File: src/rtl/slot_timer_pkg.sv
// Shared types and helpers for the round-robin slot timer arbiter.
package slot_timer_pkg;

  // Controller states: waiting for a request, counting a slot, one-cycle wrap-up.
  typedef enum logic [1:0] {
    IDLE = 2'd0,
    RUN  = 2'd1,
    DONE = 2'd2
  } state_e;

  localparam int CNT_W_DEFAULT   = 4;
  localparam int NUM_REQ_DEFAULT = 4;

  // Index of the set bit in a one-hot vector (0 when the vector is empty).
  function automatic int unsigned onehot_idx(input logic [31:0] vec);
    int unsigned idx;
    idx = 0;
    for (int i = 0; i < 32; i++) begin
      if (vec[i]) idx = unsigned'(i);
    end
    return idx;
  endfunction

endpackage

File: src/rtl/slot_timer_arbiter_rr_pick.sv
// Combinational round-robin picker: first set request at or after rr_ptr.
module rr_pick #(
  parameter int NUM_REQ = 4,
  parameter int PW      = (NUM_REQ > 1) ? $clog2(NUM_REQ) : 1
) (
  input  logic [NUM_REQ-1:0] req,
  input  logic [PW-1:0]      rr_ptr,
  output logic [NUM_REQ-1:0] pick,
  output logic               valid
);

  logic [NUM_REQ-1:0] rot;
  logic [NUM_REQ-1:0] rot_pick;

  // Circular index reduction; inputs stay below 2*NUM_REQ.
  function automatic logic [PW-1:0] wrap(input int unsigned a);
    return PW'(a % unsigned'(NUM_REQ));
  endfunction

  // Rotate so that rr_ptr lands on bit 0, then unrotate the winner back.
  for (genvar gi = 0; gi < NUM_REQ; gi++) begin : g_rot
    assign rot[gi]  = req[wrap(32'(gi) + 32'(rr_ptr))];
    assign pick[gi] = rot_pick[wrap(32'(gi) + 32'(NUM_REQ) - 32'(rr_ptr))];
  end

  // Isolate the lowest set bit of the rotated vector (priority encode).
  always_comb begin
    rot_pick = rot & (~rot + NUM_REQ'(1));
  end

  assign valid = |req;

endmodule

File: src/rtl/slot_timer_arbiter.sv
// Round-robin owner of one shared slot timer; counts each owner's slot
// length and reports completion or early abort with one-cycle pulses.
module slot_timer_arbiter
  import slot_timer_pkg::*;
#(
  parameter int NUM_REQ = NUM_REQ_DEFAULT,
  parameter int CNT_W   = CNT_W_DEFAULT
) (
  input  logic                     clk,
  input  logic                     rst,
  input  logic [NUM_REQ-1:0]       req,
  input  logic [NUM_REQ*CNT_W-1:0] req_len,
  output logic [NUM_REQ-1:0]       grant,
  output logic                     busy,
  output logic [CNT_W-1:0]         count,
  output logic [NUM_REQ-1:0]       done,
  output logic                     aborted
);

  localparam int PW = (NUM_REQ > 1) ? $clog2(NUM_REQ) : 1;

  state_e             state_reg, state_next;
  logic [PW-1:0]      owner_reg, owner_next;
  logic [PW-1:0]      rr_ptr_reg, rr_ptr_next;
  logic [CNT_W-1:0]   len_reg, len_next;
  logic [CNT_W-1:0]   count_reg, count_next;
  logic [NUM_REQ-1:0] grant_reg, grant_next;
  logic [NUM_REQ-1:0] done_reg, done_next;
  logic               busy_reg, busy_next;
  logic               aborted_reg, aborted_next;

  logic [NUM_REQ-1:0] pick;
  logic               pick_valid;
  logic [PW-1:0]      pick_idx;
  logic [PW-1:0]      ptr_after_owner;
  logic               owner_req;
  logic               at_end;
  logic [CNT_W-1:0]   lens [NUM_REQ];

  // Unpack the flat length bus into one entry per requester.
  for (genvar gi = 0; gi < NUM_REQ; gi++) begin : g_len
    assign lens[gi] = req_len[gi*CNT_W +: CNT_W];
  end

  rr_pick #(
    .NUM_REQ (NUM_REQ),
    .PW      (PW)
  ) u_rr_pick (
    .req    (req),
    .rr_ptr (rr_ptr_reg),
    .pick   (pick),
    .valid  (pick_valid)
  );

  assign pick_idx        = PW'(onehot_idx(32'(pick)));
  assign owner_req       = req[owner_reg];
  assign at_end          = (count_reg == len_reg);
  assign ptr_after_owner = (owner_reg == PW'(NUM_REQ - 1)) ? '0 : owner_reg + PW'(1);

  // State and registered outputs; reset clears everything including mid-slot.
  always_ff @(posedge clk) begin
    if (rst) begin
      state_reg   <= IDLE;
      owner_reg   <= '0;
      rr_ptr_reg  <= '0;
      len_reg     <= '0;
      count_reg   <= '0;
      grant_reg   <= '0;
      done_reg    <= '0;
      busy_reg    <= 1'b0;
      aborted_reg <= 1'b0;
    end else begin
      state_reg   <= state_next;
      owner_reg   <= owner_next;
      rr_ptr_reg  <= rr_ptr_next;
      len_reg     <= len_next;
      count_reg   <= count_next;
      grant_reg   <= grant_next;
      done_reg    <= done_next;
      busy_reg    <= busy_next;
      aborted_reg <= aborted_next;
    end
  end

  // Next-state: slot ends on owner drop or on reaching its length.
  always_comb begin
    state_next = state_reg;
    unique case (state_reg)
      IDLE:    if (pick_valid) state_next = RUN;
      RUN:     if (!owner_req || at_end) state_next = DONE;
      DONE:    state_next = IDLE;
      default: state_next = IDLE;
    endcase
  end

  // Next values of outputs and datapath; the abort test takes priority over
  // the length test, and count stops at len_reg so it never wraps.
  always_comb begin
    owner_next   = owner_reg;
    rr_ptr_next  = rr_ptr_reg;
    len_next     = len_reg;
    count_next   = '0;
    grant_next   = '0;
    done_next    = '0;
    aborted_next = 1'b0;
    unique case (state_reg)
      IDLE: begin
        if (pick_valid) begin
          grant_next = pick;
          owner_next = pick_idx;
          len_next   = lens[pick_idx];
        end
      end
      RUN: begin
        if (!owner_req) begin
          aborted_next = 1'b1;
          rr_ptr_next  = ptr_after_owner;
        end else if (at_end) begin
          done_next[owner_reg] = 1'b1;
          rr_ptr_next          = ptr_after_owner;
        end else begin
          grant_next = grant_reg;
          count_next = count_reg + CNT_W'(1);
        end
      end
      default: begin
      end
    endcase
    busy_next = |grant_next;
  end

  assign grant   = grant_reg;
  assign busy    = busy_reg;
  assign count   = count_reg;
  assign done    = done_reg;
  assign aborted = aborted_reg;

`ifdef FORMAL
  // Structural invariants on the registered outputs.
  always @(posedge clk) begin
    if (!rst) begin
      assert ($onehot0(grant_reg));
      assert (busy_reg == (grant_reg != '0));
      assert (!((done_reg != '0) && aborted_reg));
      assert (((done_reg == '0) && !aborted_reg) || (state_reg == DONE));
      assert ($onehot0(done_reg));
      cover ((done_reg != '0) && (len_reg == '1));
      cover (aborted_reg);
    end
  end

  // Every requester can complete a slot.
  for (genvar gi = 0; gi < NUM_REQ; gi++) begin : g_cov
    always @(posedge clk) begin
      if (!rst) cover (done_reg[gi]);
    end
  end
`endif

endmodule

File: config.mk
export PLATFORM = ihp-sg13g2
export DESIGN_NAME = slot_timer_arbiter
export DESIGN_NICKNAME = d
export VERILOG_FILES = /design/src/rtl/slot_timer_pkg.sv /design/src/rtl/slot_timer_arbiter_rr_pick.sv /design/src/rtl/slot_timer_arbiter.sv
export SDC_FILE = /design/constraint.sdc
export NUM_CORES = 1
export LEC_CHECK = 0
export ABC_CLOCK_PERIOD_IN_PS = 1200
export BUFFER_PORTS_ARGS = -buffer_cell sg13g2_buf_4
export CAP_MARGIN = 30
export CORE_MARGIN = 35
export CORE_UTILIZATION = 25
export CTS_BUF_LIST = sg13g2_buf_8 sg13g2_buf_16
export CTS_CLUSTER_DIAMETER = 30
export CTS_CLUSTER_SIZE = 5
export DETAILED_ROUTE_END_ITERATION = 10
export PLACE_DENSITY = 0.52
export SLEW_MARGIN = 20
export SYNTH_ARGS = -nofsm -noshare
export SYNTH_HDL_FRONTEND = slang
export SYNTH_SLANG_ARGS = --single-unit
File: constraint.sdc
create_clock -name clk -period 1.2 [get_ports clk]
set_input_delay 0 -clock clk [delete_from_list [all_inputs] [get_ports clk]]
set_output_delay 0 -clock clk [all_outputs]
set_load 0.01 [all_outputs]
# == After elaboration in Yosys (flattened, before gate mapping) ==
# Cells that the tools add are included.
# word_totals
input_bits,22
ff_bits,24
elab_cells,91
# op_classes
eq_ne,6
n_mux,37
addsub,10
reduce_logical,12
magnitude_cmp,11
bitwise,6
# op_table
cell,count
less-than comparator 2 x 3 -> 1 bit (second input constant),9
2-to-1 mux 4 bit,5
binary-select mux 1 bit (select 2 bit),9
OR reduction 4 bit,4
2-to-1 mux 2 bit,7
2-to-1 mux 1 bit,12
adder 4 x 1 -> 4 bit (second input constant),2
binary-select mux 4 bit (select 2 bit),1
case mux 4 bit (2 select lines),1
AND reduction 2 bit,3
adder 2 bit (first input constant),2
AND 4 bit,1
equality test 4 bit,1
!= test 2 bit (second input constant),2
inverter 4 bit,1
case mux 2 bit (2 select lines),1
subtractor 1 x 2 -> 2 bit (first input constant),2
subtractor 2 bit (first input constant),2
>= comparator 3 bit (second input constant),1
inverter 1 bit,3
inverter 2 -> 3 bit,1
adder 1 x 2 -> 2 bit (first input constant),1
adder 2 x 1 -> 2 bit (second input constant),1
demux 1 bit (select 2 bit),1
other kinds (9),9

# == Logic depth before layout (Yosys ltp) ==
# Gate-level depths: netlist of the first run.
# depth
depth_word,15
ltp_mapped,7
mapped_depth_nobuf,5

# == Hierarchy ==
# Synthesis of the first run repeated with hierarchy kept, for this count alone.
# unflattened
cells_unflattened,151
hier_area_um2,2420.4
# modules_own_cells
module,area_per_inst_um2,instances,cells_per_inst,seq_area_each_um2
slot_timer_arbiter,2219.0,1,127,1175.7
rr_pick,201.4,1,24,0.0

# == Worst setup path before layout of the first run ==
# OpenSTA, ideal clock, no wires.
# synth_path
path_kind,register to register
startpoint,register rr_ptr_reg[1]
endpoint,register len_reg[0]
arrival_ps,910
setup_slack_ps,169
path_stages_with_launch,7
required_time_ps,1079
cell_sequence,dfrbpq_1 buf_8 nand2_1 a221oi_1 o21ai_1 a221oi_1 nand3b_1
# synth_between
elab_chain_cells,15
elab_cells_between_ends,30
cone_classes,add/sub (7); mux (20); bitwise (3)
# synth_lines
element,line,text
from (decl),slot_timer_arbiter.sv:24,"logic [PW-1:0] rr_ptr_reg, rr_ptr_next;"
from (signal assigned),slot_timer_arbiter.sv:75,rr_ptr_reg <= rr_ptr_next;
adder 1 x 2 -> 2 bit / adder 2 bit (equally long branches),slot_timer_arbiter_rr_pick.sv:22,assign rot[gi] = req[wrap(32'(gi) + 32'(rr_ptr))];
binary-select mux 1 bit (select 2 bit),slot_timer_arbiter_rr_pick.sv:22,
2-to-1 mux 1 bit (implied by the code),slot_timer_arbiter_rr_pick.sv:22,
inverter 4 bit,slot_timer_arbiter_rr_pick.sv:28,rot_pick = rot & (~rot + NUM_REQ'(1));
adder 4 x 1 -> 4 bit,slot_timer_arbiter_rr_pick.sv:28,
AND 4 bit,slot_timer_arbiter_rr_pick.sv:28,
binary-select mux 1 bit (select 2 bit),slot_timer_arbiter_rr_pick.sv:23,assign pick[gi] = rot_pick[wrap(32'(gi) + 32'(NUM_REQ) - 32'(rr_ptr))];
2-to-1 mux 1 bit (implied by the code),slot_timer_arbiter_rr_pick.sv:23,
2-to-1 mux 1 bit,slot_timer_pkg.sv:19,if (vec[i]) idx = unsigned'(i);
2-to-1 mux 2 bit,slot_timer_pkg.sv:19,
2-to-1 mux 2 bit (*),slot_timer_pkg.sv:19,
inverter 2 -> 3 bit (implied by the code) (*),slot_timer_arbiter.sv:111,len_next = lens[pick_idx];
binary-select mux 4 bit (select 2 bit) (*),slot_timer_arbiter.sv:111,
2-to-1 mux 4 bit (implied by the code) (*) (2 in series),slot_timer_arbiter.sv:111,
to (signal assigned),slot_timer_arbiter.sv:76,len_reg <= len_next;
to (decl),slot_timer_arbiter.sv:25,"logic [CNT_W-1:0] len_reg, len_next;"
# Every way passes the cells marked *; elsewhere a longest branch is shown, timed or not. The select of a mux whose other input is x is not followed.
# A chain may end at the register's enable or synchronous reset.

# == Worst setup path in the final report of the first run ==
# layout_path
startpoint,register rr_ptr_reg[1]
endpoint,register busy_reg (netlist: busy)
# layout_between
elab_chain_cells,11
elab_cells_between_ends,29
cone_classes,add/sub (8); mux (18); bitwise (2); reduce/logical (1)
# layout_lines
element,line,text
adder 1 x 2 -> 2 bit / adder 2 bit (equally long branches),slot_timer_arbiter_rr_pick.sv:22,
binary-select mux 1 bit (select 2 bit),slot_timer_arbiter_rr_pick.sv:22,
2-to-1 mux 1 bit (implied by the code),slot_timer_arbiter_rr_pick.sv:22,
inverter 4 bit,slot_timer_arbiter_rr_pick.sv:28,
adder 4 x 1 -> 4 bit,slot_timer_arbiter_rr_pick.sv:28,
AND 4 bit,slot_timer_arbiter_rr_pick.sv:28,
binary-select mux 1 bit (select 2 bit),slot_timer_arbiter_rr_pick.sv:23,
2-to-1 mux 1 bit (implied by the code),slot_timer_arbiter_rr_pick.sv:23,
2-to-1 mux 4 bit (*),slot_timer_arbiter.sv:108,if (pick_valid) begin
case mux 4 bit (2 select lines) (*),slot_timer_arbiter.sv:106,unique case (state_reg)
OR reduction 4 bit (*),slot_timer_arbiter.sv:129,busy_next = |grant_next;
to (signal assigned),slot_timer_arbiter.sv:80,busy_reg <= busy_next;
to (decl),slot_timer_arbiter.sv:29,"logic busy_reg, busy_next;"
# Marked as above.

==> out/metrics.csv, run 1 <==
metric,value,unit
Root Buffer,buf_8,
Starting DRT DRC Count,41,
Metal3 Routed Length,3262,µm
combinational share of power,0.213,
fin. max-slew vios,0,
layout cell share with drive strength beyond 1,0.2000,
RSZ-0062 raised after global routing,no,
cell leakage power,452.2,nW
mean area per synthesized cell,15.95,µm²
Metal2 Wirelength,2821,µm
reg-to-reg setup timing slack,0.07,ns
Tightest Pin Transition,0.2646,ns
Die Ht,175.1,µm
worst r2r dst,busy,
number of global-route vias before repair,1543,
Max Cap Violations,0,
Routed WL per cell,24.50,µm
min cycle time layout,1.126,ns
well tap count,0,
Clock Latency Late Sink,0.14,ns
largest net degree at the start of global routing,9,
Syn Inst Count,173,
die width,175.1,µm
Finish-stage setup viols,0,
hold path startpoint,rst,
Remaining DRCs,0,
vias after detailed routing,1393,
PortBufs,35,
Synth Cell Area,2760,µm²
relative slew slack,0.8945,
antenna-violating nets left,0,
DRT Wirelength,6126,µm
"Reg clk slew, reported paths",0.03,ns
endpoints failing hold,0,
Pre-antenna DRT Iters,4,
register area share after synthesis,0.4261,
setup TNS,0,ns
total gr overflow,0,
predominant post-synthesis flop cell,dfrbpq_1,
#FFs+latches synth,24,
Max H-tree Level,2,
Area contributors post-synth,"dfrbpq_1 (43%), a21oi_1 (5.6%), a221oi_1 (4.7%)",
NetSw,0.0004693,W
CTS Buf Count,5,
DP Wirelength,5149,µm
Max Used Layer,Metal4,
Final period util,0.9383,
worst hold path class,primary input to register,
most common cell in the synthesized netlist,dfrbpq_1,
Critical Path AT,1.14,ns
total die area,30650,µm²
internal power,0.001720,W
Clock Path Buffers,2,
n_diodes,0,
Layout Utilization,0.3388,
DR vias/cell,5.572,
Flop pwr share,0.559,
Critical Path Start Type,register,
Max Fanout on Critical Path,7,
Peak VDD IR,0.007832,V
pwr dens,605.4,nW/µm²
global placement routability congestion,0.5242,
Worst Hold End,count[1],
Commonest cells post-synth,"dfrbpq_1 (24), a21oi_1 (17), nor2_1 (13), inv_1 (11)",
clock skew,0.002134,ns
Worst setup EP type,register,
Ports,36,
Synth area leader,dfrbpq_1,
WHS Path Cells,2,
Metal4 wire len,42,µm
Critical R2R Launch,rr_ptr_reg[1],
Clock Sinks,24,
Post-Layout Cell Count,250,
top cell type's share of synthesized area,0.4261,
Sw Ratio,0.2143,
Worst R2R Path Depth,6,
status,finished clean,
clock share of power,0.228,
WS Path Type,register to register,
CTS tree,done,
Ys Warns,1,
initial core utilization,0.2584,
# rows,27,
worst endpoint required time,1.21,ns
Synth cell types,35,
initial antenna violation count,0,
Area growth syn-to-layout,31.10,%
Placed Instances,242,
Core ar.,10680,µm²
fin nets,274,
max-fanout violation count,0,
first-pass GRT wire length,9540,µm
fmax,0.8882,GHz
Global Route Usage Sum,0.02716,
final cells by class:
cell class              count  area (µm²)
flip-flops and latches     24        1178
fillers                   745        7062
clock buffers               5       117.9
tie cells                  24       174.2
repair buffers             57       704.0
multi-input cells         127        1359
inverters                  13       85.28
metal layers:
layer   global-route usage  vias up
Metal3             0.05194       12
Metal5                   0        -
Metal2             0.05691      607
Metal4                   0        0
Metal1                   -      774
through the flow:
stage	hold WS (ns)	instance area [µm²]	setup slack (ns)	power [W]
after floorplan	0.1303	2927	0.1691	0.001536
after global placement	0.1767	3453	0.07560	0.001688
after detailed placement	0.1837	3453	0.06240	0.001689
after CTS	0.02855	3571	0.05413	0.002201
after global routing	0.02909	3618	0.001454	0.002296
final	0.02964	3618	0.07408	0.002190
logic make-up (layout without fill, tap and decap cells):
| group | Yosys count | count (layout) | share of synthesized area |
|---|---|---|---|
| mux | 3 | 3 | 0.02696 |
| flops | 24 | 24 | 0.4261 |
| buf+inv | 21 | 75 | 0.08087 |
| simple gates | 74 | 74 | 0.2604 |
| other cells | 1 | 24 | 0.002630 |
| compound gates | 42 | 42 | 0.1610 |
| xor+xnor | 8 | 8 | 0.04208 |
worst max-delay path, stage by stage, from the launching register on:
cell,delay [ns]
dfrbpq_2,0.21
buf_1,0.13
a21o_1,0.13
a221oi_1,0.22
a221oi_1,0.08
a21o_1,0.14
a21oi_1,0.07
cell usage in the layout (no fill, tap or decap), drive strengths merged:
cell type,n
buf,62
tiehi,24
dfrbpq,24
a21oi,17
nor2,13
inv,13
nor3,11
o21ai,10
a221oi,9
nand3b,9
nand2b,7
xnor2,6
nand3,6
nand2,6
or2,4
a22oi,4
and3,4
nor2b,4
nor4,3
and2,3
a21o,2
or4,2
xor2,2
mux2,2
mux4,1
and4,1
nand4,1
worst max path at each step:
| stage | startpoint | endpoint | slack [ns] |
|---|---|---|---|
| after floorplan | rr_ptr_reg[1] | len_reg[0] | 0.17 |
| after global placement | rr_ptr_reg[1] | busy | 0.08 |
| after detailed placement | rr_ptr_reg[1] | len_reg[2] | 0.06 |
| after CTS | rr_ptr_reg[1] | len_reg[2] | 0.05 |
| after global routing | rr_ptr_reg[0] | len_reg[0] | 0.001 |
| final | rr_ptr_reg[1] | busy | 0.07 |
repair_timing:
| item | CTS | global route |
|---|---|---|
| hold buffers | 0 | 0 |
| setup endpoints to repair | 0 | 6 |
| setup buffers | 0 | 3 |
| resized for setup | 0 | 3 |
power groups by stage:
stage,combinational [W],sequential (W),clock (W)
global placement,0.000455,0.00123,0
floorplan,0.000304,0.00123,0
finish,0.000467,0.00122,0.000499
CTS,0.000457,0.00122,0.000519
global route,0.000518,0.00123,0.000549
detailed placement,0.000455,0.00123,0
Note: power is estimated with default switching activity, not from simulation.
==> run 2: changes to the inputs <==
--- a/config.mk
+++ b/config.mk
@@ -10,7 +10,6 @@
 export CAP_MARGIN = 30
 export CORE_MARGIN = 35
 export CORE_UTILIZATION = 25
-export CTS_BUF_LIST = sg13g2_buf_8 sg13g2_buf_16
 export CTS_CLUSTER_DIAMETER = 30
 export CTS_CLUSTER_SIZE = 5
 export DETAILED_ROUTE_END_ITERATION = 10
==> run 2 against run 1 <==
  * Largest cell class unchanged
  * Largest power group unchanged
  * Highest routed layer unchanged
  * Global-route usage barely moved
  * Cell count stayed put
  * Worst hold slack improved by 0.054 ns
==> out/metrics.csv, run 2 (synthesis results as in run 1) <==
metric,value,unit,change
status,finished clean,,
max incr delay on CP,0.22,ns,about the same
CTS tree,done,,
Critical Path Start Type,register,,
clock skew,0.006296,ns,+0.004162 ns
Post-DP Area,3453,µm²,unchanged
worst r2r dst,busy,,
n_diodes,0,,unchanged
Metal4 usage,0,,unchanged
worst setup path end,busy,,
initial antenna violation count,0,,unchanged
Worst setup startpoint,rr_ptr_reg[1],,
relative slew slack,0.8738,,-0.02068
Post-Layout Cell Count,250,,unchanged
worst hold path class,primary input to register,,
Global Route Usage Sum,0.02738,,+0.0002200
DP Wirelength,5149,µm,unchanged
GR Layer Usage Metal2,0.05648,,-0.0004247
Worst R2R Path Depth,6,,unchanged
PortBufs,35,,unchanged
GR peak layer,Metal2,,
Critical R2R Launch,rr_ptr_reg[1],,
initial core utilization,0.2584,,unchanged
Placed Instances,242,,unchanged
max-fanout violation count,0,,unchanged
Routed WL per cell,24.64,µm,+0.56%
total die area,30650,µm²,unchanged
first-pass GRT wire length,9576,µm,+0.38%
most frequent cells in the layout,"buf_4 (40), tiehi (24), dfrbpq_1 (22), buf_1 (19), a21oi_1 (16)",,
Peak VDD IR,0.003207,V,-59%
Root Buffer,buf_4,,
"Reg clk slew, reported paths",0.05,ns,+0.02 ns
Max Cap Violations,0,,unchanged
number of global-route vias before repair,1553,,+0.65%
Tightest Pin Transition,0.3164,ns,+0.05186 ns
"Worst Setup Slack, final",0.06559,ns,-0.008496 ns
total gr overflow,0,,unchanged
Max Fanout on Critical Path,7,,unchanged
slowest CP cell,dfrbpq_2,,
design area,3565,µm²,-1.5%
Critical Path AT,1.19,ns,+0.05 ns
antenna-violating nets left,0,,unchanged
RSZ-0062 raised after global routing,no,,
Buf/Inv on CP,1,,unchanged
global placement routability congestion,0.5242,,unchanged
reg-to-reg setup timing slack,0.07,ns,about the same
# rows,27,,unchanged
well tap count,0,,unchanged
Clock Latency Late Sink,0.19,ns,+0.05 ns
die width,175.1,µm,unchanged
fin nets,274,,unchanged
cell leakage power,454.6,nW,+0.52%
Ports,36,,unchanged
min cycle time layout,1.134,ns,+0.008496 ns
pwr dens,563.5,nW/µm²,-6.9%
Crit. path cell count,6,,unchanged
endpoints failing hold,0,,unchanged
fmax,0.8815,GHz,-0.75%
Final period util,0.9453,,+0.007080
Die Ht,175.1,µm,unchanged
GRT Metal3 Usage,0.05306,,+0.001124
Remaining DRCs,0,,unchanged
largest net degree at the start of global routing,9,,unchanged
vias after detailed routing,1399,,+0.43%
DRT Wirelength,6160,µm,+0.56%
Finish-stage setup viols,0,,unchanged
Clock Path Buffers,2,,unchanged
worst endpoint required time,1.26,ns,+0.05 ns
DR vias/cell,5.596,,+0.43%
Max H-tree Level,2,,unchanged
Core ar.,10680,µm²,unchanged
Top delay family on crit path,compound AO/OA/AOI/OAI gates,,
setup TNS,0,ns,unchanged
Starting DRT DRC Count,42,,+2.4%
crit path cell chain,"buf_1, a21o_1, a221oi_1, a221oi_1, a21o_1, a21oi_1",,
CTS Buf Count,5,,unchanged
Worst setup EP type,register,,
Area growth syn-to-layout,29.19,%,
fin. max-slew vios,0,,unchanged
pre-CTS setup slack,0.06240,ns,unchanged
"commonest non-fill, non-tap cell in the layout",buf_4,,
Layout Utilization,0.3338,,-0.004927
Pre-antenna DRT Iters,4,,unchanged
layout cell share with drive strength beyond 1,0.1960,,-0.004000
Clock Sinks,24,,unchanged
WS Path Type,register to register,,
[run 2: area by class of cell]
cell class,instances,area [µm²]
Clock buffer,5,72.58
Fill cell,745,7114
Inverter,13,85.28
Multi-Input combinational cell,127,1359
Sequential cell,24,1179
Tie cell,24,174.2
Timing Repair Buffer,57,694.9
[run 2: through the flow]
| stage | total power, W | hold slack (ns) |
|---|---|---|
| 2_1_floorplan | 0.001536 | 0.1303 |
| 3_3_place_gp | 0.001688 | 0.1767 |
| 3_5_place_dp | 0.001689 | 0.1837 |
| 4_1_cts | 0.002019 | 0.08095 |
| 5_1_grt | 0.002113 | 0.07267 |
| 6_report | 0.002009 | 0.08411 |
[run 2: worst reg2reg max path, delay by kind of cell (launching register included)]
kind | cells | stage delay (ns)
AO/OA/AOI/OAI | 5 | 0.65
buffers and inverters | 1 | 0.13
flip-flops | 1 | 0.22
[run 2: how the worst min path moves through the flow]
stage / from / to / slack [ns] / cells after the start
after detailed placement: rst / count[1] / 0.18 / 2
after floorplan: rst / state_reg[1] / 0.13 / 2
after global placement: rst / count[1] / 0.18 / 2
after CTS: req_len[10] / len_reg[2] / 0.08 / 4
after global routing: req_len[10] / len_reg[2] / 0.07 / 4
final: req_len[10] / len_reg[2] / 0.08 / 4
[run 2: layer usage]
metal / vias up / wire (µm)
Metal1: 774 / -
Metal2: 613 / 2823
Metal3: 12 / 3289
Metal4: 0 / 47
Metal5: - / 0
[run 2: what timing repair did]
| action | in CTS | in global routing |
|---|---|---|
| setup buffers | 0 | 2 |
| hold buffers | 1 | 0 |
| endpoints found under the hold margin | 5 | 0 |
| gates resized for setup | 0 | 3 |
| setup endpoints to repair | 0 | 6 |
[run 2: power by group]
group	internal, W	switching [W]	total, W
logic	0.000221	0.000243	0.000464
registers	0.00119	0.0000342	0.00122
clock network	0.000154	0.000170	0.000324
total	0.00156	0.000447	0.00201
==> run 3: changes to the inputs <==
--- a/config.mk
+++ b/config.mk
@@ -8,7 +8,6 @@
 export ABC_CLOCK_PERIOD_IN_PS = 1200
 export BUFFER_PORTS_ARGS = -buffer_cell sg13g2_buf_4
 export CAP_MARGIN = 30
-export CORE_MARGIN = 35
 export CORE_UTILIZATION = 25
 export CTS_CLUSTER_DIAMETER = 30
 export CTS_CLUSTER_SIZE = 5
==> run 3 against run 2 <==
  * Clock power increased by 1%
  * Global-route usage grew 1.4 points
  * Setup slack improved by 0.034 ns
  * Critical path depth up 1
  * Largest power group unchanged
  * Highest routed layer unchanged
==> out/metrics.csv, run 3 (synthesis results as in run 1) <==
metric,value,unit,change
status,finished clean,,
fmax,0.9087,GHz,+3.1%
largest net degree at the start of global routing,9,,unchanged
Critical Path Start Type,register,,
Max Cap Violations,0,,unchanged
max-fanout violation count,0,,unchanged
Global Route Usage Sum,0.04092,,+0.01355
cell leakage power,455.8,nW,+0.27%
clock skew,0.008455,ns,+0.002159 ns
Reg area,1178,µm²,-0.15%
Placed Instances,242,,unchanged
Post-DP Area,3456,µm²,+0.11%
Tightest Pin Transition,0.2325,ns,-0.08390 ns
Post-Layout Cell Count,249,,-0.40%
endpoints failing hold,0,,unchanged
Max H-tree Level,2,,unchanged
n_diodes,0,,unchanged
initial core utilization,0.2584,,unchanged
Layout Utilization,0.3345,,+0.0006800
Fillers,738,,-0.94%
fin nets,273,,-0.36%
relative slew slack,0.9073,,+0.03346
Remaining DRCs,0,,unchanged
"Reg clk slew, reported paths",0.05,ns,about the same
worst hold path class,primary input to register,,
design area,3573,µm²,+0.20%
DP Wirelength,4522,µm,-12%
die width,140.1,µm,-20%
Root Buffer,buf_4,,
fin. max-slew vios,0,,unchanged
Die Ht,140.1,µm,-20%
pwr dens,562.5,nW/µm²,-0.16%
antenna-violating nets left,0,,unchanged
Clock Path Buffers,2,,unchanged
Final period util,0.9171,,-0.02827
# rows,27,,unchanged
Starting DRT DRC Count,80,,+90%
Critical Path AT,1.17,ns,-0.02 ns
total gr overflow,0,,unchanged
most frequent cells in the layout,"buf_4 (40), tiehi (24), dfrbpq_1 (23), a21oi_1 (17), buf_1 (14)",,
first-pass GRT wire length,9093,µm,-5.0%
CTS Buf Count,5,,unchanged
global placement routability congestion,0.5193,,-0.93%
Finish-stage setup viols,0,,unchanged
min cycle time layout,1.100,ns,-0.03392 ns
Routed WL per cell,22.32,µm,-9.4%
Peak VDD IR,0.005161,V,+61%
"commonest non-fill, non-tap cell in the layout",buf_4,,
Ports,36,,unchanged
CTS tree,done,,
Clock Latency Late Sink,0.19,ns,about the same
multi-input logic area,1354,µm²,-0.40%
initial antenna violation count,0,,unchanged
layout cell share with drive strength beyond 1,0.2048,,+0.008819
worst endpoint required time,1.27,ns,about the same
DR vias/cell,5.659,,+1.1%
PortBufs,35,,unchanged
RSZ-0062 raised after global routing,no,,
Area growth syn-to-layout,29.45,%,
well tap count,0,,unchanged
Core ar.,10680,µm²,unchanged
DRT Wirelength,5558,µm,-9.8%
Pre-antenna DRT Iters,4,,unchanged
Clock Sinks,24,,unchanged
vias after detailed routing,1409,,+0.71%
Max Fanout on Critical Path,7,,unchanged
total die area,19620,µm²,-36%
Worst setup EP type,register,,
setup TNS,0,ns,unchanged
number of global-route vias before repair,1522,,-2.0%
WS Path Type,register to register,,
-- run 3: repair_timing --
item                                    in CTS  in global routing
endpoints found under the setup margin       0                  5
gates resized for setup                      0                  2
setup buffers                                0                  1
endpoints found under the hold margin        5                  0
hold buffers                                 1                  0
-- run 3: per-layer routing --
| metal | up-vias | global-route usage | wire (µm) |
|---|---|---|---|
| Metal5 | - | 0 | 0 |
| Metal4 | 0 | 0 | 60 |
| Metal3 | 19 | 0.07189 | 2880 |
| Metal2 | 620 | 0.09413 | 2617 |
| Metal1 | 770 | - | - |
-- run 3: worst paths after layout --
check	cells after the start	to	start	slack, ns
max	7	len_reg[3]	rr_ptr_reg[0]	0.1
min	4	len_reg[1]	req_len[9]	0.09
max reg2reg	7	len_reg[3]	rr_ptr_reg[0]	0.1
min reg2reg	2	grant[2]	grant[2]	0.32
-- run 3: layout make-up --
cell class | instances | area share
inverters | 13 | 0.02387
clock buffers | 5 | 0.02031
tie cells | 24 | 0.04876
flip-flops and latches | 24 | 0.3296
repair buffers | 56 | 0.1986
multi-input cells | 127 | 0.3789
-- run 3: worst max-delay path: stages, from the launching register on --
cell and delay (ns):
dfrbpq_1 0.24, nor2b_1 0.07, a221oi_1 0.15, buf_2 0.15, buf_2 0.11, a21oi_1 0.07
o21ai_1 0.11, nand3b_1 0.09
-- run 3: through the flow --
step,setup WS [ns],hold slack [ns],power [W]
3_5_place_dp,0.07708,0.1755,0.001688
6_report,0.09951,0.09239,0.002010
4_1_cts,0.05498,0.08919,0.002023
5_1_grt,0.003345,0.1032,0.002117
3_3_place_gp,0.09616,0.1753,0.001687
2_1_floorplan,0.1691,0.1303,0.001536
-- run 3: where the power goes --
part	switching, W	internal [W]
clock network	0.000174	0.000154
logic	0.000238	0.000224
registers	0.0000352	0.00118
